### src/rtl/squash_rom_loader_if.sv
// squash_rom_loader_if
//   Bundles the hps_io ioctl download stream and the ROM write port of the
//   core into one interface.
//   Signals:
//     ioctl_download  download window from hps_io
//     ioctl_wr        one-cycle byte strobe from hps_io
//     ioctl_addr      25-bit byte address from hps_io
//     ioctl_dout      byte data from hps_io
//     dn_addr         registered ROM write address (ADDR_W bits)
//     dn_data         registered ROM write data
//     dn_wr           one-cycle ROM write pulse
//     dn_rgn          one-hot region of the current dn_wr: [0] CPU, [1] GFX, [2] SND
//   Modports:
//     master  hps_io / core side (drives ioctl_*, observes dn_*)
//     slave   the loader itself (observes ioctl_*, drives dn_*)
interface squash_rom_loader_if #(
    parameter int ADDR_W = 17
);
    logic              ioctl_download;
    logic              ioctl_wr;
    logic [24:0]       ioctl_addr;
    logic [7:0]        ioctl_dout;
    logic [ADDR_W-1:0] dn_addr;
    logic [7:0]        dn_data;
    logic              dn_wr;
    logic [2:0]        dn_rgn;

    modport master (
        output ioctl_download, ioctl_wr, ioctl_addr, ioctl_dout,
        input  dn_addr, dn_data, dn_wr, dn_rgn
    );

    modport slave (
        input  ioctl_download, ioctl_wr, ioctl_addr, ioctl_dout,
        output dn_addr, dn_data, dn_wr, dn_rgn
    );
endinterface

### src/rtl/squash_rom_loader.sv
// squash_rom_loader
//   Turns the hps_io ioctl download stream into the core ROM write port.
//   Each in-range byte is registered, tagged with its ROM region (CPU, GFX,
//   SND) and forwarded one cycle later; bytes at or beyond TOTAL are dropped
//   and flagged. The core is held in reset until a complete image has loaded.
//   Optional feature macro: SQUASH_ROM_CHECKSUM_EN adds a 16-bit byte sum that
//   must equal CHK_REF at the end of the download.
//   Ports:
//     clk_sys       system clock
//     reset_n       asynchronous active-low reset
//     bus           squash_rom_loader_if.slave (ioctl_* in, dn_* out)
//     core_reset_n  0 holds the core in reset; 1 only once an image is DONE
//     load_busy     1 while a download is in progress
//     load_err      sticky: short image, overflow or checksum mismatch
//     byte_cnt      saturating count of accepted bytes
module squash_rom_loader #(
    parameter int          ADDR_W  = 17,
    parameter logic [24:0] CPU_END = 25'h08000,
    parameter logic [24:0] GFX_END = 25'h10000,
    parameter logic [24:0] TOTAL   = 25'h18000,
    parameter logic [15:0] CHK_REF = 16'h0000
) (
    input  logic                 clk_sys,
    input  logic                 reset_n,
    squash_rom_loader_if.slave   bus,
    output logic                 core_reset_n,
    output logic                 load_busy,
    output logic                 load_err,
    output logic [ADDR_W:0]      byte_cnt
);

    typedef enum logic [1:0] {
        S_IDLE,
        S_LOAD,
        S_DONE,
        S_ERR
    } state_t;

    localparam logic [ADDR_W:0] CNT_MAX   = '1;
    localparam logic [ADDR_W:0] CNT_ONE   = 1;
    localparam logic [ADDR_W:0] TOTAL_CNT = TOTAL[ADDR_W:0];

    state_t            state;
    state_t            state_next;
    logic              dl_prev;
    logic              rise;
    logic              fall;
    logic              in_range;
    logic              accept;
    logic              overflow;
    logic [2:0]        rgn_next;
    logic [ADDR_W:0]   cnt_base;
    logic [ADDR_W:0]   cnt_next;
    logic              err_next;
    logic              chk_ok;

    logic [ADDR_W-1:0] dn_addr_q;
    logic [7:0]        dn_data_q;
    logic              dn_wr_q;
    logic [2:0]        dn_rgn_q;

    // The range compare runs on the full 25-bit address so that a high
    // address cannot alias back into the image through truncation.
    always_comb begin
        rise     = bus.ioctl_download & ~dl_prev;
        fall     = ~bus.ioctl_download & dl_prev;
        in_range = (bus.ioctl_addr < TOTAL);
        accept   = bus.ioctl_wr & bus.ioctl_download & in_range;
        overflow = bus.ioctl_wr & bus.ioctl_download & ~in_range;
        if (bus.ioctl_addr < CPU_END) begin
            rgn_next = 3'b001;
        end else if (bus.ioctl_addr < GFX_END) begin
            rgn_next = 3'b010;
        end else begin
            rgn_next = 3'b100;
        end
    end

    // A rising edge clears the count first, so a write arriving in that
    // same cycle is counted as the first byte of the new image.
    always_comb begin
        cnt_base = rise ? '0 : byte_cnt;
        cnt_next = cnt_base;
        if (accept && (cnt_base != CNT_MAX)) begin
            cnt_next = cnt_base + CNT_ONE;
        end
    end

`ifdef SQUASH_ROM_CHECKSUM_EN
    logic [15:0] chk_sum;
    logic [15:0] chk_final;

    // The end-of-load compare must include a dn_wr that is still issuing in
    // the falling-edge cycle, so the pending byte is folded in here.
    always_comb begin
        chk_final = chk_sum + (dn_wr_q ? {8'h00, dn_data_q} : 16'h0000);
        chk_ok    = (chk_final == CHK_REF);
    end

    always_ff @(posedge clk_sys or negedge reset_n) begin
        if (!reset_n) begin
            chk_sum <= 16'h0000;
        end else if (rise) begin
            chk_sum <= 16'h0000;
        end else if (dn_wr_q) begin
            chk_sum <= chk_final;
        end
    end
`else
    logic unused_chk_ref;

    assign unused_chk_ref = ^CHK_REF;
    assign chk_ok         = 1'b1;
`endif

    always_ff @(posedge clk_sys or negedge reset_n) begin
        if (!reset_n) begin
            state <= S_IDLE;
        end else begin
            state <= state_next;
        end
    end

    // Load error is sampled before the update; an overflow can never land in
    // the falling-edge cycle because the download window is already closed.
    always_comb begin
        state_next = state;
        if (rise) begin
            state_next = S_LOAD;
        end else if ((state == S_LOAD) && fall) begin
            if ((byte_cnt >= TOTAL_CNT) && !load_err && chk_ok) begin
                state_next = S_DONE;
            end else begin
                state_next = S_ERR;
            end
        end
    end

    always_comb begin
        core_reset_n = (state == S_DONE);
        load_busy    = (state == S_LOAD);
    end

    always_comb begin
        err_next = rise ? 1'b0 : load_err;
        if (overflow) begin
            err_next = 1'b1;
        end else if ((state == S_LOAD) && fall && (state_next == S_ERR)) begin
            err_next = 1'b1;
        end
    end

    always_ff @(posedge clk_sys or negedge reset_n) begin
        if (!reset_n) begin
            dl_prev   <= 1'b0;
            byte_cnt  <= '0;
            load_err  <= 1'b0;
            dn_addr_q <= '0;
            dn_data_q <= 8'h00;
            dn_wr_q   <= 1'b0;
            dn_rgn_q  <= 3'b000;
        end else begin
            dl_prev  <= bus.ioctl_download;
            byte_cnt <= cnt_next;
            load_err <= err_next;
            dn_wr_q  <= accept;
            dn_rgn_q <= accept ? rgn_next : 3'b000;
            if (accept) begin
                dn_addr_q <= bus.ioctl_addr[ADDR_W-1:0];
                dn_data_q <= bus.ioctl_dout;
            end
        end
    end

    assign bus.dn_addr = dn_addr_q;
    assign bus.dn_data = dn_data_q;
    assign bus.dn_wr   = dn_wr_q;
    assign bus.dn_rgn  = dn_rgn_q;

endmodule
### src/flat_wrapper.sv
// flat-port wrapper written by rule: the top's interface ports become plain ports
module squash_rom_loader_flat 
#(
    parameter int          ADDR_W  = 17,
    parameter logic [24:0] CPU_END = 25'h08000,
    parameter logic [24:0] GFX_END = 25'h10000,
    parameter logic [24:0] TOTAL   = 25'h18000,
    parameter logic [15:0] CHK_REF = 16'h0000
)
  (clk_sys, reset_n, core_reset_n, load_busy, load_err, byte_cnt, bus_ioctl_download, bus_ioctl_wr, bus_ioctl_addr, bus_ioctl_dout, bus_dn_addr, bus_dn_data, bus_dn_wr, bus_dn_rgn);
  squash_rom_loader_if #(.ADDR_W(ADDR_W)) bus_i ();
  input  logic clk_sys;
  input  logic reset_n;
  output logic core_reset_n;
  output logic load_busy;
  output logic load_err;
  output logic [ADDR_W:0] byte_cnt;
  input wire logic [$bits(bus_i.ioctl_download)-1:0] bus_ioctl_download;
  input wire logic [$bits(bus_i.ioctl_wr)-1:0] bus_ioctl_wr;
  input wire logic [$bits(bus_i.ioctl_addr)-1:0] bus_ioctl_addr;
  input wire logic [$bits(bus_i.ioctl_dout)-1:0] bus_ioctl_dout;
  output wire logic [$bits(bus_i.dn_addr)-1:0] bus_dn_addr;
  output wire logic [$bits(bus_i.dn_data)-1:0] bus_dn_data;
  output wire logic [$bits(bus_i.dn_wr)-1:0] bus_dn_wr;
  output wire logic [$bits(bus_i.dn_rgn)-1:0] bus_dn_rgn;
  assign bus_i.ioctl_download = bus_ioctl_download;
  assign bus_i.ioctl_wr = bus_ioctl_wr;
  assign bus_i.ioctl_addr = bus_ioctl_addr;
  assign bus_i.ioctl_dout = bus_ioctl_dout;
  assign bus_dn_addr = bus_i.dn_addr;
  assign bus_dn_data = bus_i.dn_data;
  assign bus_dn_wr = bus_i.dn_wr;
  assign bus_dn_rgn = bus_i.dn_rgn;
  squash_rom_loader #(.ADDR_W(ADDR_W), .CPU_END(CPU_END), .GFX_END(GFX_END), .TOTAL(TOTAL), .CHK_REF(CHK_REF)) u_core (.clk_sys(clk_sys), .reset_n(reset_n), .bus(bus_i), .core_reset_n(core_reset_n), .load_busy(load_busy), .load_err(load_err), .byte_cnt(byte_cnt));
endmodule
### config.mk
export PLATFORM = asap7
export DESIGN_NAME = squash_rom_loader_flat
export DESIGN_NICKNAME = d
export VERILOG_FILES = /design/src/rtl/squash_rom_loader_if.sv /design/src/rtl/squash_rom_loader.sv /design/src/flat_wrapper.sv
export SDC_FILE = /design/constraint.sdc
export NUM_CORES = 1
export LEC_CHECK = 0
export ABC_AREA = 1
export BUFFER_PORTS_ARGS = -buffer_cell BUFx2_ASAP7_75t_R
export CAP_MARGIN = 0
export CORE_MARGIN = 0.5
export CORE_UTILIZATION = 35
export CORNER = BC
export CTS_CLUSTER_DIAMETER = 10
export CTS_CLUSTER_SIZE = 25
export DETAILED_ROUTE_END_ITERATION = 12
export PLACE_DENSITY = 0.6
export SLEW_MARGIN = 10
export SYNTH_ARGS = -nofsm -noshare
export SYNTH_HDL_FRONTEND = slang
export SYNTH_SLANG_ARGS = --single-unit
### constraint.sdc
# times in ps, capacitances in fF
create_clock -name clk_sys -period 210 [get_ports clk_sys]
set_clock_uncertainty 10 [all_clocks]
set_input_delay 10.5 -clock clk_sys [delete_from_list [all_inputs] [get_ports clk_sys]]
set_output_delay 10.5 -clock clk_sys [all_outputs]
set_load 0.5 [all_outputs]
### Word-level counts from Yosys, hierarchy flattened

Cells that the tools add are included.
W data, S select, Z words.

| operators by class | value |
|---|---|
| $add $sub $neg | 1 |
| equal/unequal tests | 4 |
| muxes and demuxes | 11 |
| bitwise operators | 8 |
| reduce and logical (&&, ||, !) cells | 6 |
| magnitude comparators | 4 |

Operators by type and width:

| operator | count |
|---|---|
| $lt A25 B17 Y1 const B | 2 |
| $mux W18 | 2 |
| $lt A25 B16 Y1 const B | 1 |
| $add A18 B1 Y18 const B | 1 |
| $ge A18 B17 Y1 const B | 1 |
| $ne A18 B18 Y1 const B | 1 |
| $mux W3 | 3 |
| $and A1 B1 Y1 | 5 |
| $eq A2 B2 Y1 const B | 2 |
| $logic_and A1 B1 Y1 | 4 |
| $mux W1 | 4 |
| $mux W2 | 2 |
| $not A1 Y1 | 3 |
| $reduce_bool A3 Y1 | 1 |
| $eq A2 B1 Y1 const B | 1 |
| $logic_not A1 Y1 | 1 |

| word-level totals | value |
|---|---|
| register bits | 51 |
| input bits | 37 |
| logic and storage cells | 42 |
| output and inout port bits | 50 |

### Depth between registers and ports, before layout

Gate-level depths: netlist of the first run.

| logic depth | value |
|---|---|
| depth after elaboration | 9 |
| depth in mapped cells | 10 |
| gate-level depth less buffers | 9 |

### Worst setup path after synthesis of the first run

OpenSTA, ideal clock, no wires.

| path | value |
|---|---|
| path type | register to register |
| start | register u_core.dl_prev |
| end | register u_core.byte_cnt[10] |
| arrival | 193.0 ps |
| cell stages (with the launch flop) | 10 |
| library setup time | 15.3 ps |
| clock period less this slack | 218.3 ps |
| path buffers | 3 |
| setup slack | -8.3 ps |
| data required time | 184.7 ps |
| cell sequence | DFFASRHQNx1 BUFx3 BUFx6f AOI21x1 NAND2x2 NOR2x1 NAND3x1 OAI21x1 BUFx3 OAI21x1 |

| on the way | value |
|---|---|
| longest elaborated chain between the ends | 6 |
| elaborated cells between the ends (all ways) | 7 |
| those cells by class | add/sub: 1; eq/ne: 1; mux: 2; bitwise: 2; reduce/logical: 1 |

RTL lines:

| element | RTL line | text |
|---|---|---|
| start, declared | squash_rom_loader.sv:45 | `logic dl_prev;` |
| start signal, assigned | squash_rom_loader.sv:163 | `dl_prev <= bus.ioctl_download;` |
| $not A1 Y1 * | squash_rom_loader.sv:65 | `rise = bus.ioctl_download & ~dl_prev;` |
| $and A1 B1 Y1 * | squash_rom_loader.sv:65 |  |
| $mux W18 * | squash_rom_loader.sv:82 | `cnt_base = rise ? '0 : byte_cnt;` |
| parallel branches: the longest is 2 deep, another holds $add A18 B1 Y18 | n/a |  |
| $mux W18 * | squash_rom_loader.sv:84 | `if (accept && (cnt_base != CNT_MAX)) begin` |
| via u_core.cnt_next[10] | squash_rom_loader.sv:53 | `logic [ADDR_W:0] cnt_next;` |
| end signal, assigned | squash_rom_loader.sv:164 | `byte_cnt <= cnt_next;` |
| end, declared | squash_rom_loader.sv:29 | `output logic [ADDR_W:0] byte_cnt` |

Mark *: on every way through the listed nets, which the timed path passes.
A chain may end at the register's enable or synchronous reset.

### Worst setup path after layout of the first run

| path | value |
|---|---|
| start | register u_core.dl_prev |
| end | register u_core.byte_cnt[9] |

Same word-level chain as after synthesis.

==> results.md, run 1 <==
- Result of the run: complete, but fails checks
- Violations in the final reports: hold timing, setup timing
- Share of layout cells above drive strength 1: 44.5%
- Drt pass-1 iters: 3
- Routed length per placed instance: about 1.4 um
- CP endpoint kind: flip-flop
- Largest fanout of any net on the critical path: 16
- Overflow left after global routing: 0
- Simple logic cell fraction of the synthesized area: 24.2%
- Starting density of the core: about 36%
- Final setup viols: 15
- # placed instances: between 500 and 600
- Vias after detailed routing: 3,494
- Hpwl dp: 663 um
- Adder-cell share of the synthesized area: 0%
- Mapped Cells: 322
- Final net count: 622
- Maximum number of pins on one net before global-route repair: 27
- Dominant combinational cell family by area after synthesis: simple AND/OR/NAND/NOR gates
- Longest Clk Path Bufs: 2
- Clock Power Share: 36.0%
- Largest vdd supply drop: 5100 uV
- Clock slew at reported path FFs: approximately 23 ps
- Util after Layout: 54.2%
- Required time at the worst-slack endpoint: 231 ps
- Number of hold-slack violations in the final timing report: 5
- Sequential Power Share: around 46%
- Std cell rows: 40
- Sequential element share of the synthesized area: 44.8%
- Width of the chip: 12.1 um
- # clock sinks: 51
- Worst path arrival time: 239 ps
- Library cell used as clock root buffer: BUFx4
- Port Buffers: 86
- Post-detailed-placement cell area: 56.7 sq um
- Combinational cell fraction of total power: 18.4%
- Remaining design rule violation count: 0
- #FFs+latches synth: 51
- Core outline area: 119 sq um
- Remaining number of nets flagged by the antenna check after routing: 0
- Combined area of all synthesized cells: around 43 sq um
- Slew margin rel.: 70.5%
- Syn_area_per_cell: 0.134 sq um
- Max Cap Violations: 0
- Internal power consumption: 430 uW
- Power density cells: 9490 nW/um^2
- Share of the clock period used by the worst path after layout: 104%
- Final setup TNS: -61.0 ps
- Chip height: ~12 um
- Type of element launching the critical path: flip-flop
- Routed vias/inst: between 5 and 6
- Design area: approximately 64 sq um
- Clock H-tree levels: 2
- Overall track demand over capacity in global routing: 7.82%
- First-pass GRT wire length: 1530 um
- Global placement routability congestion: 0.505
- Hold/Removal Path Class: in2async
- I/O pin cnt: 87
- Worst Max-Slew Pin Slew: 94.3 ps
- Xor and xnor fraction of the mapped netlist area: 6.32%
- Final-report max-slew violation count: 0
- Clock tree from TritonCTS: built
- Highest Clock Rate: 4600 MHz
- Number of antenna cells inserted: 0
- Iteration-0 DRC Markers: 45
- Unrepaired setup endpoints after global routing: yes
- Synthesis Warnings: 1
- Final critical-path setup slack: -7.47 ps
- Area of the die: ~150 sq um
- Post-route worst hold slack: -0.376 ps
- Cell variety after synth: 22
- Total power after layout: 611 uW
- Clock latency on the worst-skew pair: 45 ps
- Switching power: 181 uW
- Filler Cell Count: 624
- Number of CTS-inserted buffers: 5
- Post-layout min period: 217 ps
- Compound-gate portion of the synthesized area: 15.0%
- Via count of the first global-routing pass: 3,428
- Final Routed Wirelength: 905 um
- Critical Setup Path Class: reg2reg
- Fraction of power spent switching nets: 29.6%
- Leakage power summed over all cells: around 40 nW
- Fin cells: about 670
- Layout-stage area growth over the synthesis result: 49.3%
[registers in the layout, indices dropped and copies added, names as in the netlist]
signal,cells
u_core.bus.dn_rgn,3
u_core.bus.dn_data,8
u_core.dl_prev,1
u_core.bus.dn_addr,17
u_core.state,2
u_core.byte_cnt,18
u_core.bus.dn_wr,1
u_core.load_err,1
[per-stage QoR]
step / setup WS [ps] / hold slack (ps)
finish: -7.47 / -0.376
global route: -12.9 / 1.02
CTS: -4.02 / 0.0242
detailed placement: -3.40 / 15.6
global placement: -0.899 / 15.4
floorplan: -5.28 / -16.4
[layout make-up]
cell class	instances	area (sq um)	share of cell area, %
Clock buffer	6	0.744	1.15
Tap cell	80	2.33	3.62
Timing Repair Buffer	219	17.1	26.6
Clock inverter	2	0.175	0.272
Tie cell	51	2.23	3.46
Multi-Input combinational cell	193	19.7	30.5
Inverter	64	2.81	4.37
Sequential cell	51	19.3	30.0
[power groups by stage]
stage          combinational [mW]  clock (mW)  sequential (mW)
4_1_cts                     0.112       0.226            0.278
5_1_grt                     0.119       0.233            0.279
6_report                    0.113       0.220            0.278
3_3_place_gp               0.0798           0            0.287
2_1_floorplan              0.0419           0            0.286
3_5_place_dp               0.0800           0            0.287
[metal layers]
metal	vias up	wire [um]	GRT usage [%]
M4	37	71	2.19
M3	158	475	17.3
M2	1860	337	16.8
M5	0	20	1.48
M1	1439	-	-
M6	0	0	0
M7	-	0	0
[cell usage in the layout (no fill, tap or decap), drive strengths merged, types with 4 or more instances in the layout]
master	synthesis	final
NAND2	47	47
INV	64	66
AND3	4	4
NOR2	46	46
TIEHI	1	51
OAI21	18	18
DFFASRHQN	51	51
AND2	12	12
XOR2	9	9
BUF	13	225
XNOR2	8	8
AOI21	10	10
AO21	28	28
[worst max-delay path: stages, from the launching register on]
cell         delay, ps
DFFASRHQNx1         48
BUFx6f              19
AOI21x1             12
NAND2x1             11
NOR2x1              12
AND2x2              19
INVx2                5
OAI21x1             17
BUFx6f              23
NAND2x1             12
OAI21x1              7
[synth_stat cells]
master | n | share of area, %
OA211x2 | 1 | 0.27
BUFx6f | 5 | 1.7
AND4x1 | 2 | 0.47
OAI21x1 | 18 | 4.9
NAND3x1 | 3 | 1.1
NAND2x1 | 46 | 9.3
XNOR2x2 | 8 | 3.0
XOR2x2 | 9 | 3.3
NAND2x2 | 1 | 0.34
AND2x2 | 12 | 2.4
AO21x1 | 28 | 5.7
DFFASRHQNx1 | 51 | 45
AND3x1 | 4 | 0.81
NOR3x1 | 1 | 0.37
INVx1 | 64 | 6.5
BUFx3 | 2 | 0.41
AOI21x1 | 10 | 2.7
BUFx2 | 6 | 1.0
AOI211x1 | 3 | 1.2
TIEHIx1 | 1 | 0.10
OA21x2 | 1 | 0.24
NOR2x1 | 46 | 9.3
[worst paths after layout]
path	slack [ps]	startpoint	to	depth (start not counted)
min in group clk_sys	3	bus_ioctl_download	u_core.dl_prev$_DFF_PN0_	3
min	-0.4	reset_n	u_core.bus.dn_addr[0]$_DFFE_PN0P_	5
max	-7	u_core.dl_prev$_DFF_PN0_	u_core.byte_cnt[9]$_DFF_PN0_	10
max in group asynchronous	149	reset_n	u_core.byte_cnt[16]$_DFF_PN0_	5
min reg2reg	38	u_core.bus.dn_addr[16]$_DFFE_PN0P_	u_core.bus.dn_addr[16]$_DFFE_PN0P_	2
max reg2reg	-7	u_core.dl_prev$_DFF_PN0_	u_core.byte_cnt[9]$_DFF_PN0_	10
[what timing repair did]
action,in CTS,in global routing
endpoints found under the hold margin,56,0
gates cloned,0,0
setup buffers,3,0
setup endpoints to repair,15,16
gates resized for setup,2,0
hold buffers,88,0
[kinds of logic after synthesis]
group,after synthesis
other,1
AND/OR/NAND/NOR,115
AO/OA/AOI/OAI,61
buffers and inverters,77
flip-flops,51
XOR/XNOR,17
No activity file was read; power rests on OpenSTA's default activity.
==> inputs of run 2 (changes only) <==
CELL_PAD_IN_SITES_DETAIL_PLACEMENT = 1   (was not set)
CELL_PAD_IN_SITES_GLOBAL_PLACEMENT = 2   (was not set)
CORE_MARGIN = 1   (was 0.5)
CORE_UTILIZATION = 31   (was 35)
PLACE_DENSITY = 0.78   (was 0.6)
==> run 2 against run 1 <==
Against the previous run:
- final area up 1.4%
- combinational power about the same
- sequential power about the same
- power up 3.4%
- non-clock buffer count up 3
- flip-flop and latch count unchanged
- first-iteration DRC count up 20%
- worst setup slack worse by 1.8 ps
- the flow finishes with violations (setup timing)
- clock power up 8%
- largest power group unchanged
==> results.md, run 2 (synthesis results as in run 1) <==
- Cells traversed along the worst timing path: BUFx6f -> AOI21x1 -> NAND2x1 -> NOR2x1 -> AND2x2 -> INVx2 -> OAI21x1 -> BUFx3 -> OAI21x1
- Port Buffers: 86 (unchanged)
- Iteration-0 DRC Markers: 54 (+20%)
- DRT M2 WL: 468 um (+39%)
- Hold/Removal Path Class: in2reg
- Hpwl dp: 801 um (+21%)
- CP endpoint kind: flip-flop
- Longest Clk Path Bufs: 2 (unchanged)
- Result of the run: complete, but fails checks
- Power density cells: 9670 nW/um^2 (+1.9%)
- Chip height: 13.8 um (+14%)
- Overflow left after global routing: 0 (unchanged)
- CP startpoint: u_core.dl_prev$_DFF_PN0_
- Number of CTS-inserted buffers: 5 (unchanged)
- I/O pin cnt: 87 (unchanged)
- Max Cap Violations: 0 (unchanged)
- Drt pass-1 iters: 3 (unchanged)
- Layout-stage area growth over the synthesis result: 51.4%
- Worst path arrival time: 242 ps (+3 ps)
- Number of flip-flops in the largest register: 18 (unchanged)
- Leakage power summed over all cells: 40.7 nW (+2.6%)
- # clock sinks: 51 (unchanged)
- Final net count: 625 (+0.48%)
- Critical path's most frequent cell: OAI21x1
- # placed instances: 566 (-0.18%)
- Remaining number of nets flagged by the antenna check after routing: 0 (unchanged)
- Core outline area: 136 sq um (+14%)
- Register-to-register setup slack: -9 ps (-2 ps)
- Share of layout cells above drive strength 1: 45.5% (+0.96 points)
- Unrepaired setup endpoints after global routing: yes
- DR WL M4: 68 um (-4.2%)
- Critical Setup Path Class: reg2reg
- Number of antenna cells inserted: 0 (unchanged)
- Largest vdd supply drop: 5650 uV (+11%)
- Library cell used as clock root buffer: BUFx4
- Width of the chip: 13.8 um (+14%)
- Delay-heaviest family, CP: buffers and inverters
- Worst slack at placement: -6.61 ps (-3.21 ps)
- Final-report max-slew violation count: 0 (unchanged)
- Share of the clock period used by the worst path after layout: 104% (+0.85 points)
- Clock tree from TritonCTS: built
- Cell count along the critical path: 9 (-1)
- Top register by number of flip-flops: u_core.byte_cnt
- Most common cell after layout, fill and taps aside: BUFx2
- Filler Cell Count: 998 (+60%)
- Final Routed Wirelength: 1160 um (+28%)
- Launch instance of the worst register-to-register path: u_core.dl_prev$_DFF_PN0_
- Slew margin rel.: 66.4% (-4.1 points)
- Type of element launching the critical path: flip-flop
- Worst Max-Slew Pin Slew: 108 ps (+13.2 ps)
- Area of the die: 190 sq um (+30%)
- Required time at the worst-slack endpoint: 232 ps (about the same)
- Number of hold-slack violations in the final timing report: 0 (-5)
- Largest fanout of any net on the critical path: 7 (-9)
- Final critical-path setup slack: -9.25 ps (-1.78 ps)
- Vias after detailed routing: 3,616 (+3.5%)
- Post-layout min period: 219 ps (+1.78 ps)
- Overall track demand over capacity in global routing: 7.61% (-0.21 points)
- Violations in the final reports: setup timing
- Clock latency on the worst-skew pair: 46 ps (about the same)
- Slowest cell on the critical path: DFFASRHQNx1
- Starting density of the core: 31.7% (-4.6 points)
- Clock slew at reported path FFs: 21 ps (-2 ps)
- Maximum number of pins on one net before global-route repair: 49 (+81%)
- Fin cells: 675 (+1.4%)
- Remaining design rule violation count: 0 (unchanged)
- First-pass GRT wire length: 1840 um (+20%)
- Highest Clock Rate: 4560 MHz (-0.81%)
- Routed vias/inst: 5.36 (+2.1%)
- Length of routed M3 wiring: 582 um (+23%)
- Final setup viols: 17 (+2)
- Std cell rows: 43 (+7.5%)
- Buffer and inverter count on the worst path: 3 (unchanged)
- Final setup TNS: -113 ps (-51.7 ps)
- Routed length per placed instance: 1.71 um (+26%)
- Via count of the first global-routing pass: 3,762 (+9.7%)
- Commonest cells after routing, fill and taps aside: BUFx2, INVx1, DFFASRHQNx1, TIEHIx1, NOR2x1
- Worst r2r path cells: 9 (-1)
- Global placement routability congestion: 0.522 (+3.4%)
- Clock H-tree levels: 2 (unchanged)
- Endpoint of the worst-slack reg-to-reg timing path: u_core.byte_cnt[12]$_DFF_PN0_
- Critical path destination: u_core.byte_cnt[12]$_DFF_PN0_
- Maximum single-stage delay on the critical path: 49 ps (about the same)
run 2: cell types whose count changed in the layout (fill, tap and decap cells not counted), sizes merged:
cell,before,now
INV,66,65
BUF,225,229
run 2: worst min-delay path by stage:
stage	from	to	slack, ps	cells after the start
after floorplan	reset_n	u_core.bus.dn_addr[0]$_DFFE_PN0P_	-16	0
after global placement	bus_ioctl_dout[1]	u_core.bus.dn_data[1]$_DFFE_PN0P_	15	2
after detailed placement	bus_ioctl_addr[2]	u_core.bus.dn_addr[2]$_DFFE_PN0P_	15	2
after CTS	bus_ioctl_addr[11]	u_core.bus.dn_addr[11]$_DFFE_PN0P_	0.3	5
after global routing	bus_ioctl_dout[3]	u_core.bus.dn_data[3]$_DFFE_PN0P_	0.5	5
final	bus_ioctl_addr[1]	u_core.bus.dn_addr[1]$_DFFE_PN0P_	2	5
run 2: where the power goes:
| group | switching [mW] | internal [mW] | leakage [nW] |
|---|---|---|---|
| clock | 0.123 | 0.114 | 0.810 |
| combinational | 0.0533 | 0.0629 | 34.0 |
| sequential | 0.00639 | 0.272 | 5.86 |
| total | 0.183 | 0.449 | 40.7 |
run 2: tightest hold or removal path, stage by stage:
cell,delay [ps]
BUFx2,10
BUFx2,12
BUFx2,12
AO21x1,14
BUFx2,12
run 2: timing repair:
| item | in CTS | in global routing |
|---|---|---|
| pin swaps | 6 | 5 |
| cloned | 1 | 1 |
| setup endpoints to repair | 16 | 17 |
| hold buffers | 91 | 0 |
| endpoints found under the hold margin | 62 | 0 |
| gates resized for setup | 7 | 3 |
| setup buffers | 5 | 3 |
run 2: routing by layer:
layer,vias up,track usage (%),share of wire [%]
M7,-,0,0
M6,0,0,0
M5,0,2.12,3.1
M4,39,2.53,5.9
M3,150,15.9,50
M2,1982,16.5,41
M1,1445,-,-
run 2: layout make-up:
| class | count | area (sq um) | share of cell area, % |
|---|---|---|---|
| inverter | 64 | 2.81 | 4.31 |
| timing repair buffer | 222 | 17.5 | 26.8 |
| sequential | 51 | 19.3 | 29.6 |
| tie | 51 | 2.23 | 3.41 |
| multi-input combinational | 193 | 19.9 | 30.5 |
| clock inverter | 1 | 0.0729 | 0.112 |
| tap | 86 | 2.51 | 3.84 |
| clock buffer | 7 | 0.919 | 1.41 |
run 2: per-stage QoR:
step | hold WS [ps] | instance area, sq um | utilization (%) | total power, mW
after CTS | 0.292 | 64.9 | 47.7 | 0.636
final | 1.93 | 65.3 | 48.0 | 0.632
after global routing | 0.541 | 65.3 | 48.0 | 0.654
after global placement | 15.4 | 56.4 | 41.5 | 0.366
after detailed placement | 15.5 | 56.4 | 41.5 | 0.367
after floorplan | -16.4 | 45.4 | - | 0.328
==> inputs of run 3 (changes only) <==
CORE_UTILIZATION = 35   (was 31)
PLACE_DENSITY = 0.83   (was 0.78)
clock period = 283 ps   (was 210 ps; I/O delays follow)
==> run 3 against run 2 <==
Against the previous run:
- the flow now finishes without violations
- wire length shrank 13%
- first-iteration DRC count shrank 19%
- power shrank 29%
- combinational power shrank 31%
==> results.md, run 3 (synthesis results as in run 1) <==
- Starting density of the core: 36.1% (+4.4 points)
- Final setup TNS: 0 ps (+113 ps)
- Post-detailed-placement cell area: 53.1 sq um (-5.9%)
- Launch instance of the worst register-to-register path: u_core.dl_prev$_DFF_PN0_
- Unrepaired setup endpoints after global routing: no
- Worst path arrival time: 279 ps (+37 ps)
- Clock H-tree levels: 2 (unchanged)
- Overall track demand over capacity in global routing: 7.41% (-0.20 points)
- Leakage power summed over all cells: 33.9 nW (-17%)
- Via count of the first global-routing pass: 3,457 (-8.1%)
- Maximum number of pins on one net before global-route repair: 52 (+6.1%)
- Register-to-register setup slack: 24 ps (+34 ps)
- Library cell used as clock root buffer: BUFx4
- CP endpoint kind: flip-flop
- Type of element launching the critical path: flip-flop
- Area of the die: 172 sq um (-9.8%)
- Total area of multi-input combinational cells: 19.6 sq um (-1.5%)
- Fin cells: 621 (-8.0%)
- Largest vdd supply drop: 3690 uV (-35%)
- Required time at the worst-slack endpoint: 303 ps (+71 ps)
- Highest Clock Rate: 3870 MHz (-15%)
- Post-layout min period: 259 ps (+39.3 ps)
- Hold/Removal Path Class: in2async
- Worst Max-Slew Pin Slew: 178 ps (+70.4 ps)
- Final setup viols: 0 (-17)
- Hpwl dp: 691 um (-14%)
- Port Buffers: 86 (unchanged)
- Number of CTS-inserted buffers: 5 (unchanged)
- Internal power consumption: 318 uW (-29%)
- Final Routed Wirelength: 1010 um (-13%)
- Number of antenna cells inserted: 0 (unchanged)
- Critical Setup Path Class: reg2reg
- Switching power: 133 uW (-27%)
- # placed instances: 530 (-6.4%)
- Endpoint of the worst-slack reg-to-reg timing path: u_core.byte_cnt[11]$_DFF_PN0_
- Layout-stage area growth over the synthesis result: 39.2%
- Global placement routability congestion: 0.495 (-5.2%)
- Result of the run: finished, final reports clean
- Largest fanout of any net on the critical path: 24 (+17)
- Overflow left after global routing: 0 (unchanged)
- Number of hold-slack violations in the final timing report: 0 (unchanged)
- Power density cells: 7500 nW/um^2 (-22%)
- Top register by number of flip-flops: u_core.byte_cnt
- Core outline area: 120 sq um (-12%)
- Most common cell after layout, fill and taps aside: BUFx2
- Iteration-0 DRC Markers: 44 (-19%)
- Clock slew at reported path FFs: 22 ps (about the same)
- Clock latency on the worst-skew pair: 45 ps (about the same)
- Chip height: 13.1 um (-5.0%)
- Remaining design rule violation count: 0 (unchanged)
- Filler Cell Count: 898 (-10%)
- Area used by sequential logic in the layout: 19.3 sq um (unchanged)
- Remaining number of nets flagged by the antenna check after routing: 0 (unchanged)
- Vias after detailed routing: 3,339 (-7.7%)
- Slew margin rel.: 44.4% (-22 points)
- Worst r2r path cells: 10 (+1)
- Combinational cell fraction of total power: 17.7% (-0.7 points)
- Final net count: 577 (-7.7%)
- Count of cells resized by post-cts repair: 0 (-7)
- Max Cap Violations: 0 (unchanged)
- Share of layout cells above drive strength 1: 39.6% (-5.9 points)
- Fraction of power spent switching nets: 29.5% (+0.51 points)
- Sequential Power Share: 45.9% (+1.8 points)
- # clock sinks: 51 (unchanged)
- Std cell rows: 40 (-7.0%)
- First-pass GRT wire length: 1620 um (-12%)
- Longest Clk Path Bufs: 2 (unchanged)
- Clock tree from TritonCTS: built
- Design area: 60.0 sq um (-8.1%)
- Clock Power Share: 36.4% (-1.1 points)
- Commonest cells after routing, fill and taps aside: BUFx2, INVx1, DFFASRHQNx1, TIEHIx1
- Share of the clock period used by the worst path after layout: 91.4% (-13 points)
- Routed vias/inst: 5.38 (+0.37%)
- Final-report max-slew violation count: 0 (unchanged)
- Routed length per placed instance: 1.62 um (-5.0%)
- Width of the chip: 13.1 um (-5.0%)
- Number of flip-flops in the largest register: 18 (unchanged)
- Drt pass-1 iters: 3 (unchanged)
- I/O pin cnt: 87 (unchanged)
==> run 3: cell count changes in the layout (fill, tap and decap cells not counted) <==
cell     change
NAND2x2      -5
INVx4        +1
INVx2        -1
BUFx2        -7
BUFx6f       -5
NAND2x1      +5
BUFx3       -34
BUFx24       -1
BUFx8        -1
INVx3        -1
INVx1        +1
==> run 3: metal layers <==
metal	vias to the layer above	track usage, %	wire, um
M3	150	16.3	519
M5	2	1.91	34
M2	1793	15.7	375
M7	-	0	0
M4	45	2.11	79
M1	1349	-	-
M6	0	0	0
==> run 3: area by class of cell <==
| type | count | share of cell area (%) |
|---|---|---|
| inverter | 64 | 4.66 |
| sequential | 51 | 32.2 |
| multi-input combinational | 193 | 32.7 |
| tie | 51 | 3.72 |
| clock buffer | 7 | 1.36 |
| clock inverter | 1 | 0.146 |
| timing repair buffer | 174 | 21.3 |
| tap | 80 | 3.89 |
==> run 3: worst max path at each step <==
stage | to | slack (ps) | startpoint
after floorplan | u_core.byte_cnt[10]$_DFF_PN0_ | 65 | u_core.dl_prev$_DFF_PN0_
after global placement | u_core.byte_cnt[8]$_DFF_PN0_ | 34 | u_core.dl_prev$_DFF_PN0_
after detailed placement | u_core.byte_cnt[8]$_DFF_PN0_ | 31 | u_core.dl_prev$_DFF_PN0_
after CTS | u_core.byte_cnt[8]$_DFF_PN0_ | 27 | u_core.dl_prev$_DFF_PN0_
after global routing | u_core.byte_cnt[11]$_DFF_PN0_ | 13 | u_core.dl_prev$_DFF_PN0_
final | u_core.byte_cnt[11]$_DFF_PN0_ | 24 | u_core.dl_prev$_DFF_PN0_
==> run 3: critical path: stages (launching register included) <==
cell and delay [ps]:
DFFASRHQNx1 45, BUFx3 25, AOI21x1 23, NAND2x1 15, NOR2x1 15, AND2x2 20, INVx1 8, OAI21x1 11
BUFx3 38, NAND2x1 14, OAI21x1 8
==> run 3: repair_timing <==
| item | in CTS | in global routing |
|---|---|---|
| setup buffers | 0 | 0 |
| endpoints found under the hold margin | 63 | 0 |
| hold buffers | 83 | 0 |
==> run 3: power groups by stage <==
stage	Clock (mW)	Combinational, mW	Sequential (mW)
final	0.164	0.0796	0.207
after global routing	0.174	0.0846	0.207
after CTS	0.166	0.0791	0.207
after detailed placement	0	0.0565	0.213
after global placement	0	0.0562	0.213
after floorplan	0	0.0311	0.212
==> run 3: metrics by stage <==
stage               hold WS [ps]  util (%)  setup slack [ps]  power (mW)
floorplan                  -12.8         -              64.7       0.244
global placement            19.0      44.4              34.1       0.269
detailed placement          19.1      44.4              30.7       0.270
CTS                         1.05      50.2              27.4       0.452
global route                2.00      50.2              13.1       0.466
finish                     0.674      50.2              24.5       0.450
